[config.mk]
export PLATFORM = asap7
export DESIGN_NAME = clk_div_monitor
export DESIGN_NICKNAME = d
export VERILOG_FILES = /design/src/rtl/clk_div_pkg.sv /design/src/rtl/clk_div_monitor_edge_det.sv /design/src/rtl/clk_div_monitor.sv
export SDC_FILE = /design/constraint.sdc
export NUM_CORES = 1
export LEC_CHECK = 0
export BUFFER_PORTS_ARGS = -buffer_cell BUFx2_ASAP7_75t_R
export CAP_MARGIN = 15
export CORE_ASPECT_RATIO = 1.4
export CORE_MARGIN = 1
export CORE_UTILIZATION = 55
export CORNER = BC
export CTS_CLUSTER_DIAMETER = 30
export DETAILED_ROUTE_END_ITERATION = 10
export PLACE_DENSITY = 0.84
export RECOVER_POWER = 25
export SYNTH_ARGS = -nofsm -noshare
export SYNTH_HDL_FRONTEND = slang
export SYNTH_SLANG_ARGS = --single-unit
[constraint.sdc]
# times in ps, capacitances in fF
create_clock -name clk -period 920 [get_ports clk]
set_input_delay 138 -clock clk [delete_from_list [all_inputs] [get_ports clk]]
set_output_delay 138 -clock clk [all_outputs]
set_load 5 [all_outputs]
[src/rtl/clk_div_pkg.sv]
// clk_div_pkg: shared types, default parameter values and helper function
// for the divided-clock period monitor.
//   state_e          : measurement FSM states (IDLE, MEAS)
//   *_DEF constants  : default values of the clk_div_monitor parameters
//   exceeds_tol()    : absolute-deviation-above-tolerance test
package clk_div_pkg;

  localparam int CNT_W_DEF       = 16;
  localparam int EXPECT_DIV_DEF  = 10;
  localparam int TOL_DEF         = 0;
  localparam int LOCK_N_DEF      = 4;
  localparam int TIMEOUT_CYC_DEF = 64;

  typedef enum logic [0:0] {
    IDLE = 1'b0,
    MEAS = 1'b1
  } state_e;

  // True when |meas - exp_val| > tol; operands are unsigned cycle counts.
  function automatic logic exceeds_tol(input logic [31:0] meas,
                                       input logic [31:0] exp_val,
                                       input logic [31:0] tol);
    logic [31:0] diff;
    diff = 32'd0;
    if (meas >= exp_val) begin
      diff = meas - exp_val;
    end else begin
      diff = exp_val - meas;
    end
    return (diff > tol);
  endfunction

endpackage

[src/rtl/clk_div_monitor_edge_det.sv]
// edge_det: one-flop delay of the monitored signal plus rising-edge detect.
// Ports:
//   clk   in  system clock
//   rst_n in  synchronous active-low reset (clears the delay flop)
//   din   in  signal under test, already synchronous to clk
//   rise  out combinational, high in the cycle din is 1 and was 0 before
module edge_det (
  input  logic clk,
  input  logic rst_n,
  input  logic din,
  output logic rise
);

  logic d1_d;
  logic d1_q;

  // Next value of the delay flop.
  always_comb begin
    d1_d = din;
  end

  // Delay flop with synchronous reset.
  always_ff @(posedge clk) begin
    if (!rst_n) begin
      d1_q <= 1'b0;
    end else begin
      d1_q <= d1_d;
    end
  end

  assign rise = din & ~d1_q;

endmodule

[src/rtl/clk_div_monitor.sv]
// clk_div_monitor: measures period, high time and low time of a divided
// clock that is synchronous to clk, compares the period with an expected
// value, tracks lock and flags silence.
// Ports:
//   clk        in  system clock
//   rst_n      in  synchronous active-low reset
//   clk_div_in in  divided clock under test (no synchronizer)
//   period     out last measured period (high_time + low_time, saturating)
//   high_time  out cycles sampled high in the last period
//   low_time   out cycles sampled low in the last period
//   meas_valid out one-cycle pulse when the three measurements update
//   locked     out level, LOCK_N consecutive matching periods seen
//   mismatch   out one-cycle pulse with meas_valid when the period is off
//   timeout    out one-cycle pulse after TIMEOUT_CYC cycles without a rise
module clk_div_monitor
  import clk_div_pkg::*;
#(
  parameter int CNT_W       = CNT_W_DEF,
  parameter int EXPECT_DIV  = EXPECT_DIV_DEF,
  parameter int TOL         = TOL_DEF,
  parameter int LOCK_N      = LOCK_N_DEF,
  parameter int TIMEOUT_CYC = TIMEOUT_CYC_DEF
) (
  input  logic             clk,
  input  logic             rst_n,
  input  logic             clk_div_in,
  output logic [CNT_W-1:0] period,
  output logic [CNT_W-1:0] high_time,
  output logic [CNT_W-1:0] low_time,
  output logic             meas_valid,
  output logic             locked,
  output logic             mismatch,
  output logic             timeout
);

  // Silence and match counters are sized from their limits, not CNT_W,
  // so a narrow CNT_W cannot make the timeout unreachable.
  localparam int SIL_W = $clog2(TIMEOUT_CYC + 1);
  localparam int MCH_W = $clog2(LOCK_N + 1);

  localparam logic [CNT_W-1:0] CNT_MAX   = {CNT_W{1'b1}};
  localparam logic [CNT_W-1:0] CNT_ONE   = CNT_W'(1);
  localparam logic [SIL_W-1:0] SIL_ONE   = SIL_W'(1);
  localparam logic [SIL_W-1:0] SIL_LIMIT = SIL_W'(TIMEOUT_CYC);
  localparam logic [MCH_W-1:0] MCH_ONE   = MCH_W'(1);
  localparam logic [MCH_W-1:0] MCH_FULL  = MCH_W'(LOCK_N);

  logic rise_s;

  state_e           state_d,  state_q;
  logic [CNT_W-1:0] hi_cnt_d, hi_cnt_q;
  logic [CNT_W-1:0] lo_cnt_d, lo_cnt_q;
  logic [SIL_W-1:0] sil_cnt_d, sil_cnt_q;
  logic [MCH_W-1:0] match_cnt_d, match_cnt_q;
  logic [CNT_W-1:0] period_d, period_q;
  logic [CNT_W-1:0] high_time_d, high_time_q;
  logic [CNT_W-1:0] low_time_d, low_time_q;
  logic             meas_valid_d, meas_valid_q;
  logic             mismatch_d, mismatch_q;
  logic             timeout_d, timeout_q;
  logic             locked_d, locked_q;

  logic [CNT_W:0]   sum_s;
  logic [CNT_W-1:0] per_sat_s;
  logic             off_s;
  logic [SIL_W-1:0] sil_inc_s;

  edge_det u_edge_det (
    .clk   (clk),
    .rst_n (rst_n),
    .din   (clk_div_in),
    .rise  (rise_s)
  );

  // Saturating period of the counts in progress and its tolerance check.
  always_comb begin
    sum_s = {1'b0, hi_cnt_q} + {1'b0, lo_cnt_q};
    if (sum_s[CNT_W]) begin
      per_sat_s = CNT_MAX;
    end else begin
      per_sat_s = sum_s[CNT_W-1:0];
    end
    off_s     = exceeds_tol(32'(per_sat_s), 32'(EXPECT_DIV), 32'(TOL));
    sil_inc_s = sil_cnt_q + SIL_ONE;
  end

  // FSM next state, counters, measurement capture, lock and timeout.
  always_comb begin
    state_d      = state_q;
    hi_cnt_d     = hi_cnt_q;
    lo_cnt_d     = lo_cnt_q;
    sil_cnt_d    = sil_cnt_q;
    match_cnt_d  = match_cnt_q;
    period_d     = period_q;
    high_time_d  = high_time_q;
    low_time_d   = low_time_q;
    meas_valid_d = 1'b0;
    mismatch_d   = 1'b0;
    timeout_d    = 1'b0;
    locked_d     = locked_q;

    if (rise_s) begin
      sil_cnt_d = '0;
    end else begin
      sil_cnt_d = sil_inc_s;
    end

    case (state_q)
      IDLE: begin
        // Anything before the first rise is a partial period: drop it.
        if (rise_s) begin
          state_d  = MEAS;
          hi_cnt_d = CNT_ONE;
          lo_cnt_d = '0;
        end else begin
          state_d  = IDLE;
        end
      end
      MEAS: begin
        if (rise_s) begin
          high_time_d  = hi_cnt_q;
          low_time_d   = lo_cnt_q;
          period_d     = per_sat_s;
          meas_valid_d = 1'b1;
          hi_cnt_d     = CNT_ONE;
          lo_cnt_d     = '0;
          if (off_s) begin
            mismatch_d  = 1'b1;
            match_cnt_d = '0;
            locked_d    = 1'b0;
          end else begin
            if (match_cnt_q != MCH_FULL) begin
              match_cnt_d = match_cnt_q + MCH_ONE;
            end else begin
              match_cnt_d = match_cnt_q;
            end
            locked_d = (match_cnt_d == MCH_FULL);
          end
        end else if (clk_div_in) begin
          if (hi_cnt_q != CNT_MAX) begin
            hi_cnt_d = hi_cnt_q + CNT_ONE;
          end else begin
            hi_cnt_d = hi_cnt_q;
          end
        end else begin
          if (lo_cnt_q != CNT_MAX) begin
            lo_cnt_d = lo_cnt_q + CNT_ONE;
          end else begin
            lo_cnt_d = lo_cnt_q;
          end
        end
      end
      default: begin
        state_d  = IDLE;
        hi_cnt_d = '0;
        lo_cnt_d = '0;
      end
    endcase

    // Silence limit reached; a rise in the same cycle takes precedence.
    if (!rise_s && (sil_inc_s == SIL_LIMIT)) begin
      timeout_d   = 1'b1;
      sil_cnt_d   = '0;
      state_d     = IDLE;
      hi_cnt_d    = '0;
      lo_cnt_d    = '0;
      match_cnt_d = '0;
      locked_d    = 1'b0;
    end else begin
      timeout_d   = 1'b0;
    end
  end

  // State and output registers with synchronous reset.
  always_ff @(posedge clk) begin
    if (!rst_n) begin
      state_q      <= IDLE;
      hi_cnt_q     <= '0;
      lo_cnt_q     <= '0;
      sil_cnt_q    <= '0;
      match_cnt_q  <= '0;
      period_q     <= '0;
      high_time_q  <= '0;
      low_time_q   <= '0;
      meas_valid_q <= 1'b0;
      mismatch_q   <= 1'b0;
      timeout_q    <= 1'b0;
      locked_q     <= 1'b0;
    end else begin
      state_q      <= state_d;
      hi_cnt_q     <= hi_cnt_d;
      lo_cnt_q     <= lo_cnt_d;
      sil_cnt_q    <= sil_cnt_d;
      match_cnt_q  <= match_cnt_d;
      period_q     <= period_d;
      high_time_q  <= high_time_d;
      low_time_q   <= low_time_d;
      meas_valid_q <= meas_valid_d;
      mismatch_q   <= mismatch_d;
      timeout_q    <= timeout_d;
      locked_q     <= locked_d;
    end
  end

  assign period     = period_q;
  assign high_time  = high_time_q;
  assign low_time   = low_time_q;
  assign meas_valid = meas_valid_q;
  assign mismatch   = mismatch_q;
  assign timeout    = timeout_q;
  assign locked     = locked_q;

endmodule

---- After elaboration in Yosys (flattened, before gate mapping) ----
Cells that the tools add are included.
word-level totals
  bits in registers ....................... 96
  bits of input ports ..................... 3
operators by class
  reduce and logical (&&, ||, !) cells .... 9
  add/sub/neg operators ................... 7
  order comparisons ....................... 2
  mux-type cells .......................... 22
  equal/unequal tests ..................... 10
  bitwise gates (word level) .............. 4
operators with widths
  kind                   count
  $mux 16                9
  $pmux 16 s2            2
  $add 16x1->16 const B  2
  $gt 32x1->1 const B    1
  $mux 32                1
  $ne 16x16->1 const B   2
  $add 16x16->17         1
  $sub 16x4->17 const B  1
  $sub 4x16->17 const A  1
  $ge 16x4->1 const B    1
  $mux 3                 5
  $ne 3x3->1 const B     3
  $reduce_and 3->1       3
  $add 7x1->7 const B    1
  $eq 7x7->1 const B     1
  $ne 3x2->1 const B     2
  $mux 1                 5
  $reduce_and 2->1       2
  $add 3x1->3 const B    1
  $eq 3x3->1 const B     1
  $not 1->1              3
  $reduce_or 3->1        1
  $ne 2x2->1 const B     1
  $reduce_or 2->1        1
  3 further kinds        3

---- Depth between registers and ports, before layout ----
Gate-level depths: netlist of run 1.
  word-level depth ........................ 10
  gate-level depth with buffers ........... 12

---- Cells and area by module ----
A second synthesis of run 1 with hierarchy kept.
second synthesis, totals
  cells, all modules ...................... 674
  area, all modules ....................... 83.966 um2
modules (own cells, without submodules)
  module           times used  area an instance (um2)  cells an instance
  clk_div_monitor  1           83.383                  671
  edge_det         1           0.583                   3

---- Least setup slack after synthesis of run 1 ----
No wires, ideal clock.
  kind .................................... reg-to-reg
  from .................................... register lo_cnt_q[1]
  to ...................................... register lo_cnt_q[12]
  setup slack ............................. 594.2 ps
  setup time .............................. 15.1 ps
  required time ........................... 904.9 ps
  path buffers ............................ 3
  cell stages (with the launch flop) ...... 13
  arrival time ............................ 310.7 ps
  path through ............................ DFFHQNx1 -> BUFx3 -> OR3x1 -> OR5x1 -> OR4x1 -> OR4x1 -> OA211x2 -> BUFx6f -> OR2x2 -> BUFx6f -> OA21x2 -> NOR2x1 -> OA21x2
between the ends
  word-level cells in the longest chain between the ends .. 5
  elaborated cells between the ends (all ways) .. 8
  those cells by class .................... add/sub (1); eq/ne (2); mux (4); reduce/logical (1)
RTL lines
  element                   line                    source
  start: declaration        clk_div_monitor.sv:52   logic [CNT_W-1:0] lo_cnt_d, lo_cnt_q;
  start signal: assignment  clk_div_monitor.sv:192  lo_cnt_q <= lo_cnt_d;
  $add 16x1->16             clk_div_monitor.sv:147  lo_cnt_d = lo_cnt_q + CNT_ONE;
  $mux 16                   clk_div_monitor.sv:146  if (lo_cnt_q != CNT_MAX) begin
  $mux 16                   clk_div_monitor.sv:139  end else if (clk_div_in) begin
  $mux 16                   clk_div_monitor.sv:120  if (rise_s) begin
  $pmux 16 s2               clk_div_monitor.sv:108  case (state_q)
Several ways; a longest one is shown, not always the timed one. The select of a mux whose other input is x is not followed.
A chain may end at the register's enable or synchronous reset.

---- Worst setup path in the final report of run 1 ----
  from .................................... register lo_cnt_q[1]
  to ...................................... register lo_cnt_q[13]
Same word-level chain as after synthesis.

==> results of run 1 <==
## where the power goes
part	switching [mW]	internal [mW]	total [mW]
Clock	0.0563	0.0431	0.0994
Sequential	0.00288	0.163	0.166
Combinational	0.0237	0.0154	0.0391
## state kept, by name, indices dropped and copies added, names as in the netlist
signal / count
lo_cnt_q: 16
high_time: 16
u_edge_det.d1_q: 1
sil_cnt_q: 7
period: 16
mismatch: 1
locked: 1
low_time: 16
meas_valid: 1
timeout: 1
state_q: 1
match_cnt_q: 3
hi_cnt_q: 16
## worst register-to-register path, stage delays in order (launching register included)
cell	delay (ps)
DFFHQNx1	62
OR3x1	37
OR5x1	44
OR4x1	36
OR4x1	33
OA211x2	43
OR2x2	41
OA21x2	23
NOR2x1	7
OA21x2	17
## layer usage
| metal | vias to the layer above | GRT usage [%] |
|---|---|---|
| M2 | 2980 | 17.6 |
| M1 | 2153 | - |
| M6 | 0 | 0 |
| M3 | 279 | 19.9 |
| M7 | - | 0 |
| M5 | 0 | 2.50 |
| M4 | 42 | 2.57 |
## cell usage after synthesis
library cell	count	area [µm²]
AO221x1	3	0.437
OR4x1	13	1.33
AO21x1	13	1.14
DFFHQNx1	96	28.0
OR5x1	7	0.816
NOR2x1	23	2.01
AND3x1	44	3.85
OA221x2	1	0.233
AOI21x1	6	0.700
OA21x2	33	3.37
AND2x4	1	0.146
OAI21x1	7	0.816
NAND3x1	1	0.160
XOR2x1	8	1.40
AND2x2	21	1.84
BUFx2	50	3.65
OA211x2	48	5.60
OR3x1	33	2.89
NAND2x1	44	3.85
INVx1	80	3.50
BUFx3	3	0.262
AOI221x1	2	0.408
AO32x1	1	0.117
XOR2x2	17	2.73
AND4x1	15	1.53
OA22x2	1	0.146
BUFx6f	4	0.583
OR2x2	19	1.66
FAx1	1	0.204
XNOR2x2	18	2.89
AO211x2	1	0.233
AO22x1	1	0.131
OA222x2	1	0.175
AND5x1	2	0.233
AO31x2	1	0.233
AOI211x1	5	0.875
NOR3x1	1	0.160
MAJx2	13	1.71
## metrics by stage
step / instances / total power, mW / utilization, %
6_report: 756 / 0.305 / 59.2
5_1_grt: 756 / 0.312 / 59.2
4_1_cts: 756 / 0.306 / 59.2
3_5_place_dp: 740 / 0.212 / 57.9
3_3_place_gp: 740 / 0.211 / 57.9
2_1_floorplan: 638 / 0.206 / -
## layout make-up
type | instances | area, µm² | share of cell area, %
clock buffer | 11 | 1.43 | 1.69
clock inverter | 5 | 0.452 | 0.535
inverter | 80 | 3.50 | 4.14
multi-input combinational | 405 | 44.0 | 52.1
sequential | 96 | 28.0 | 33.2
tap | 104 | 3.03 | 3.59
timing repair buffer | 55 | 4.02 | 4.77
## worst max path at each step
stage,from,endpoint,slack (ps),depth (start not counted)
floorplan,lo_cnt_q[1],lo_cnt_q[12],594,12
global placement,clk_div_in,high_time[2],575,6
detailed placement,lo_cnt_q[1],lo_cnt_q[14],572,9
CTS,lo_cnt_q[1],lo_cnt_q[14],575,9
global route,lo_cnt_q[1],lo_cnt_q[13],565,9
finish,lo_cnt_q[1],lo_cnt_q[13],569,9
## cell families (layout without fill, tap and decap cells)
family	count (synthesis)	after routing	share of synthesized area [%]
xor+xnor	43	43	8.77
flops	96	96	35.0
buf+inv	137	151	9.99
compound gates	124	124	18.3
simple gates	224	224	25.6
fa+ha+maj	14	14	2.39
==> impl_metrics.tcl, run 1 <==
set metrics [dict create \
    cpPeakStageDelay_ps 62 \
    avgSynthCellArea_um2 0.125 \
    cts_setup_buffers 0 \
    post-dp-hpwl_um 1070 \
    n_fill_cell 733 \
    grt_pass1_vias 5122 \
    route.m4.wl_um 109 \
    fin_ws_ps 569 \
    ys_ff_latch 96 \
    slew_headroom_pct 46.8 \
    drive_above_1_share_pct 37.7 \
    ir_drop_uv 2290 \
    num-nets-final 651 \
    grt_setup_unrepaired "false" \
    worstPathCellList "OR3x1 -> OR5x1 -> OR4x1 -> OR4x1 -> OA211x2 -> OR2x2 -> OA21x2 -> NOR2x1 -> OA21x2" \
    cts_tree "built" \
    min-delay-start "period[10]" \
    syn-cell-area_um2 80.0 \
    cts.sinks 96 \
    finalCritPeriodShare_pct 38.1 \
    finalSetupViolCount 0 \
    end_kind "register" \
    synth.distinct_cells 38 \
    hold_class "register to register" \
    dieArea_um2 198 \
    grt_max_degree 55 \
    io_buffer_count 54 \
    area_growth_syn_to_layout_pct 5.56 \
    topRoutingLayerUsed "M5" \
    cp-start-kind "register" \
    synth_warnings 1 \
    cts_max_level 3 \
    vias_per_cell 7.21 \
    critical_path_required_ps 961 \
    firstDrtPassIters 4 \
    worst_slew_pin_slew_ps 170 \
    core_um2 143 \
    crit_type "register to register" \
    reg2reg_to "lo_cnt_q[13]" \
    min_to "period[10]" \
    critical_path.max_fanout 17 \
    power_density_nw_per_um2 3610 \
    tns_ps 0 \
    cp_num_buf_inv 0 \
    clock-root-buffer "BUFx4" \
    io_pins 55 \
    die_y_um 16.3 \
    drt_wl_total_um 1430 \
    drt_iter0_markers 162 \
    fp-row-count 52 \
    slew_viol_final 0 \
    cap_violations 0 \
    fmax_ghz 2.85 \
    final_common_cell "DFFHQNx1" \
    wire_per_inst_um 1.90 \
    final_cell_area_um2 84.4 \
    mostFrequentLayoutCells "DFFHQNx1 (96), INVx1 (80), BUFx2 (55), OA211x2 (48)" \
    cts_resized 0 \
    vias 5454 \
    dpl_cell_area_um2 82.6 \
    leakage_nw 55.6 \
    pre_cts_slack_ps 572 \
    path_clk_slew_ps 21 \
    die_w_um 12.2 \
    cts_buffer_depth 2 \
    rr_worst_depth 9 \
    syn_inst 638 \
    gp_congestion 0.564 \
    holdPathStages 1 \
    arrival_ps 392 \
    initial_utilization_pct 56.1 \
    ys_seq_area_share_pct 35.0 \
    path_delay_family "simple AND/OR/NAND/NOR gates" \
    ctsHoldBuffers 0 \
    worst_path_max_delay_cell "DFFHQNx1" \
    grt.total_usage_pct 8.83 \
    ant_nets 0 \
    clock_latency_ps 50 \
    r2r_slack_ps 569 \
    drc 0 \
    grt_first_pass_wirelength_um 2310 \
    hold_viol 0 \
    r2r-start "lo_cnt_q[1]" \
    synth_nets 642 \
    gr-total-overflow 0 \
    wl_m2_um 510 \
    hold_ws_ps 40.6 \
    wl_m3_um 774 \
    finClkSkew_ps 4.05 \
    antenna_cells 0 \
    cts_inserted_buffers 9 \
    status "completed" \
    period_needed_ps 351 \
]
(Power assumes the default switching activity.)
==> inputs of run 2 (changes only) <==
ABC_AREA = 1   (was default)
PLACE_DENSITY = 0.87   (was 0.84)
clock period = 315 ps   (was 920 ps; I/O delays follow)
==> run 2 against run 1 <==
- clock power rose to 2.7 times the previous value
- register-to-register slack worse by 560 ps
- worst hold slack worse by 26 ps
- setup slack got worse by 560 ps
- clock skew decreased by 0.21 ps
- maximum frequency increased by 16%
- first-iteration DRC count decreased by 49%
- critical path depth increased by 5
==> impl_metrics.tcl, run 2 <==
set metrics [dict create \
    cts_buffer_depth 2 \
    final_common_cell "INVx1" \
    netSwitchingFraction_pct 32.9 \
    fp-row-count 58 \
    io_pins 55 \
    worstPathCellList "NOR2x1 -> INVx1 -> FAx1 -> INVx1 -> NOR2x1 -> OAI21x1 -> OAI21x1 -> AOI21x1 -> NAND2x1 -> NOR2x1 -> NAND2x1 -> NOR2x2 -> NAND2x2 -> AND3x2" \
    worst_slew_pin_slew_ps 112 \
    final_cells 999 \
    cts_tree "built" \
    hold_class "primary input to register" \
    ant_nets 0 \
    hold_viol 0 \
    gp_congestion 0.603 \
    register_area_um2 28.0 \
    drc 0 \
    critical_path.max_fanout 4 \
    dieArea_um2 236 \
    wire_per_inst_um 1.81 \
    drt_iter0_markers 82 \
    syn_inst 822 \
    syn-cell-area_um2 97.8 \
    async_reset_ff_share_pct 0 \
    avgSynthCellArea_um2 0.119 \
    firstDrtPassIters 4 \
    synthFlopType "DFFHQNx1" \
    switchingPower_mw 0.345 \
    post-route-util_pct 60.2 \
    tns_ps 0 \
    cap_violations 0 \
    gr-max-usage-layer "M3" \
    vias 6540 \
    grt_pass1_vias 6238 \
    reg2reg_to "mismatch" \
    synth_warnings 1 \
    cts_inserted_buffers 9 \
    core_um2 176 \
    cts.sinks 96 \
    fmax_ghz 3.31 \
    synth.most_common_cell "INVx1" \
    cpPeakStageDelay_ps 51 \
    area_growth_syn_to_layout_pct 8.18 \
    drt_wl_total_um 1800 \
    crit_type "register to register" \
    period_needed_ps 302 \
    pwr-share-comb_pct 25.8 \
    cts_resized 0 \
    hold_ws_ps 15.0 \
    grt_max_degree 39 \
    drive_above_1_share_pct 30.5 \
    cp_num_buf_inv 2 \
    finClkSkew_ps 3.84 \
    synth_top_area_share_pct 28.6 \
    cts_setup_buffers 0 \
    synth.distinct_cells 37 \
    status "completed" \
    wl_m3_um 993 \
    wl_m2_um 649 \
    die_w_um 13.3 \
    slew_viol_final 0 \
    initial_utilization_pct 55.6 \
    cp-start-kind "register" \
    clkPwrFrac_pct 26.0 \
    finalSetupViolCount 0 \
    r2r_slack_ps 13 \
    route.m4.wl_um 115 \
    num-nets-final 883 \
    synthTopCellsByCount "INVx1 (141), NOR2x1 (100), DFFHQNx1 (96), OA21x2 (72), OAI21x1 (63)" \
    grt.total_usage_pct 9.52 \
    post-dp-hpwl_um 1460 \
    totalPowerFinal_mw 1.05 \
    seqPwrFrac_pct 48.2 \
    power_density_nw_per_um2 9900 \
    n_fill_cell 963 \
    synth.area.top_cells "DFFHQNx1 (29%), NOR2x1 (8.9%), OA21x2 (7.5%)" \
    synth_nets 826 \
    antenna_cells 0 \
    ir_drop_uv 6880 \
    gr-usage-m3_pct 21.8 \
    synth_top_area_cell "DFFHQNx1" \
    path_clk_slew_ps 23 \
    min-delay-start "clk_div_in" \
    slew_headroom_pct 64.9 \
    grt_setup_unrepaired "false" \
    crit_cells 14 \
    arrival_ps 345 \
    r2r-start "hi_cnt_q[0]" \
    mostFrequentLayoutCells "INVx1 (141), NOR2x1 (100), DFFHQNx1 (96), OA21x2 (72), OAI21x1 (63)" \
    path_delay_family "simple AND/OR/NAND/NOR gates" \
    dp_cells 984 \
    min_to "u_edge_det.d1_q" \
    rr_worst_depth 14 \
    vias_per_cell 6.55 \
    ctsHoldBuffers 0 \
    clock-root-buffer "BUFx4" \
    cts_max_level 3 \
    ys_ff_latch 96 \
    ys_seq_area_share_pct 28.6 \
    p_int_mw 0.703 \
    finalCritPeriodShare_pct 95.8 \
    io_buffer_count 54 \
    multi_input_area_um2 58.2 \
    grt_util_m2_pct 19.5 \
    leakage_nw 67.6 \
    worst_path_max_delay_cell "DFFHQNx1" \
    holdPathStages 2 \
    end_kind "register" \
    clock_latency_ps 50 \
    grtUsagem4_pct 1.51 \
    gr-total-overflow 0 \
    die_y_um 17.8 \
    critical_path_required_ps 358 \
    grt_first_pass_wirelength_um 2930 \
    cp_common_cell "NOR2x1" \
]
-- run 2: area by class of cell --
class,instances,area share [%]
inverter,144,6.16
multi-input combinational,530,55.0
clock buffer,12,1.27
tap,116,3.20
clock inverter,3,0.468
timing repair buffer,98,7.44
sequential,96,26.5
-- run 2: logic make-up (layout without fill, tap and decap cells) --
family | count (synthesis) | in the layout | synth area share, %
AO/OA/AOI/OAI | 239 | 239 | 27.1
XOR/XNOR | 36 | 36 | 5.90
adder cells (fa/ha/maj) | 1 | 1 | 0.209
buffers and inverters | 196 | 257 | 11.9
flip-flops | 96 | 96 | 28.6
AND/OR/NAND/NOR | 254 | 254 | 26.3
-- run 2: how the worst max path moves through the flow --
| stage | start | end | slack, ps |
|---|---|---|---|
| after floorplan | lo_cnt_q[0] | mismatch | 17 |
| after global placement | hi_cnt_q[0] | mismatch | 18 |
| after detailed placement | hi_cnt_q[0] | mismatch | 15 |
| after CTS | hi_cnt_q[0] | mismatch | 17 |
| after global routing | hi_cnt_q[0] | mismatch | 4 |
| final | hi_cnt_q[0] | mismatch | 13 |
-- run 2: stage by stage --
stage,area [µm²],setup WS (ps)
2_1_floorplan,97.8,16.8
4_1_cts,106,17.2
5_1_grt,106,4.18
3_5_place_dp,104,15.0
6_report,106,13.3
3_3_place_gp,104,18.0
-- run 2: routing by layer --
metal	vias up	share of wire, %
M1	2700	-
M2	3553	36
M3	250	55
M4	37	6.4
M5	0	2.5
M6	0	0
M7	-	0
-- run 2: power by group through the flow --
stage / Clock [mW] / Combinational, mW / Sequential [mW]
final: 0.272 / 0.270 / 0.505
after global routing: 0.285 / 0.281 / 0.507
after CTS: 0.273 / 0.271 / 0.506
after detailed placement: 0 / 0.270 / 0.524
after global placement: 0 / 0.268 / 0.524
after floorplan: 0 / 0.248 / 0.515
==> inputs of run 3 (changes only) <==
CORE_ASPECT_RATIO = 0.8   (was 1.4)
==> run 3 against run 2 <==
- clock power increased by 4%
- clock skew increased by 0.17 ps
- utilization grew 0.94 points
- first-iteration DRC count grew 26%
- largest power group unchanged
==> impl_metrics.tcl, run 3 (same netlist as run 2, synthesis figures left out) <==
set metrics [dict create \
    hold_ws_ps 13.1 \
    critical_path_required_ps 357 \
    status "completed" \
    period_needed_ps 306 \
    clock-root-buffer "BUFx4" \
    fmax_ghz 3.27 \
    core_um2 172 \
    gr-total-overflow 0 \
    fp-row-count 43 \
    cts_buffer_depth 2 \
    drc 0 \
    grt_pass1_vias 6259 \
    final_cell_area_um2 105 \
    grt_setup_unrepaired "false" \
    slew_headroom_pct 59.2 \
    io_pins 55 \
    ctsHoldBuffers 0 \
    tns_ps 0 \
    vias 6654 \
    path_clk_slew_ps 23 \
    worst_path_max_delay_cell "DFFHQNx2" \
    finClkSkew_ps 4.01 \
    worstPathCellList "NOR2x1 -> INVx1 -> FAx1 -> INVx1 -> NOR2x1 -> OAI21x1 -> OAI21x1 -> AOI21x1 -> NAND2x1 -> NOR2x1 -> NAND2x1 -> NOR2x2 -> NAND2x2 -> AND3x2" \
    antenna_cells 0 \
    grt_first_pass_wirelength_um 2980 \
    ant_nets 0 \
    crit_type "register to register" \
    clock_latency_ps 51 \
    slew_viol_final 0 \
    cp_num_buf_inv 2 \
    end_kind "register" \
    critical_path.max_fanout 4 \
    drt_iter0_markers 103 \
    gp_congestion 0.616 \
    io_buffer_count 54 \
    post-dp-hpwl_um 1460 \
    die_y_um 13.9 \
    mostFrequentLayoutCells "INVx1 (141), NOR2x1 (100), DFFHQNx1 (95), OA21x2 (72), OAI21x1 (63)" \
    initial_utilization_pct 56.7 \
    dieArea_um2 236 \
    hold_class "primary input to register" \
    dpl_cell_area_um2 103 \
    die_w_um 16.9 \
    cp-start-kind "register" \
    wire_per_inst_um 1.88 \
    worst_slew_pin_slew_ps 131 \
    cp_common_cell "NOR2x1" \
    path_delay_family "simple AND/OR/NAND/NOR gates" \
    cts_tree "built" \
    vias_per_cell 6.86 \
    leakage_nw 68.4 \
    final_common_cell "INVx1" \
    grt_max_degree 47 \
    cts.sinks 96 \
    cts_inserted_buffers 9 \
    power_density_nw_per_um2 10100 \
    arrival_ps 349 \
    ir_drop_uv 5040 \
    cap_violations 0 \
    grt.total_usage_pct 9.82 \
    finalCritPeriodShare_pct 97.2 \
    drt_wl_total_um 1830 \
    hold_viol 0 \
    firstDrtPassIters 3 \
    cts_max_level 3 \
    drive_above_1_share_pct 30.7 \
    cpPeakStageDelay_ps 54 \
    n_fill_cell 896 \
    finalSetupViolCount 0 \
    num-nets-final 883 \
    area_growth_syn_to_layout_pct 7.69 \
]
-- run 3: cell types whose count changed in the layout (fill, tap and decap cells not counted) --
cell          delta
INVx6            +1
DFFHQNx2         +1
BUFx6f           +4
CKINVDCx5p33     -1
DFFHQNx1         -1
BUFx3            -4
CKINVDCx6p67     +1
-- run 3: layout make-up --
class / instances / area [µm²] / share of cell area, %
tap: 86 / 2.51 / 2.38
inverter: 144 / 6.52 / 6.19
clock inverter: 4 / 0.642 / 0.609
timing repair buffer: 98 / 8.11 / 7.70
sequential: 96 / 28.0 / 26.6
clock buffer: 12 / 1.34 / 1.27
multi-input combinational: 530 / 58.2 / 55.3
-- run 3: what timing repair did --
item                                    CTS  global route
setup buffers                             0             0
endpoints found under the setup margin    0             1
resized for setup                         0             1
-- run 3: final timing paths --
check                                       end  slack (ps)  cells past startpoint     startpoint
worst min register to register    high_time[15]          37                      1  high_time[15]
worst max-delay path                   mismatch           9                     14    hi_cnt_q[0]
worst min-delay path            u_edge_det.d1_q          13                      2     clk_div_in
worst max register to register         mismatch           9                     14    hi_cnt_q[0]
-- run 3: power by group --
part / switching, mW / internal [mW]
clock: 0.170 / 0.113
sequential: 0.0195 / 0.486
combinational: 0.164 / 0.109
-- run 3: routing by layer --
metal,up-vias,wire (µm),GRT usage [%]
M1,2701,-,-
M3,353,864,19.1
M5,0,36,1.84
M6,0,0,0
M2,3556,730,23.8
M7,-,0,0
M4,44,193,3.06
-- run 3: through the flow --
step                      total power [mW]  utilization [%]  cells  setup WS, ps
after global placement               0.794             60.0    954          13.1
final                                 1.06             61.1    970          8.89
after floorplan                      0.763                -    822          16.8
after detailed placement             0.796             60.0    954          12.2
after CTS                             1.06             61.1    970          12.8
after global routing                  1.09             61.1    970         0.453
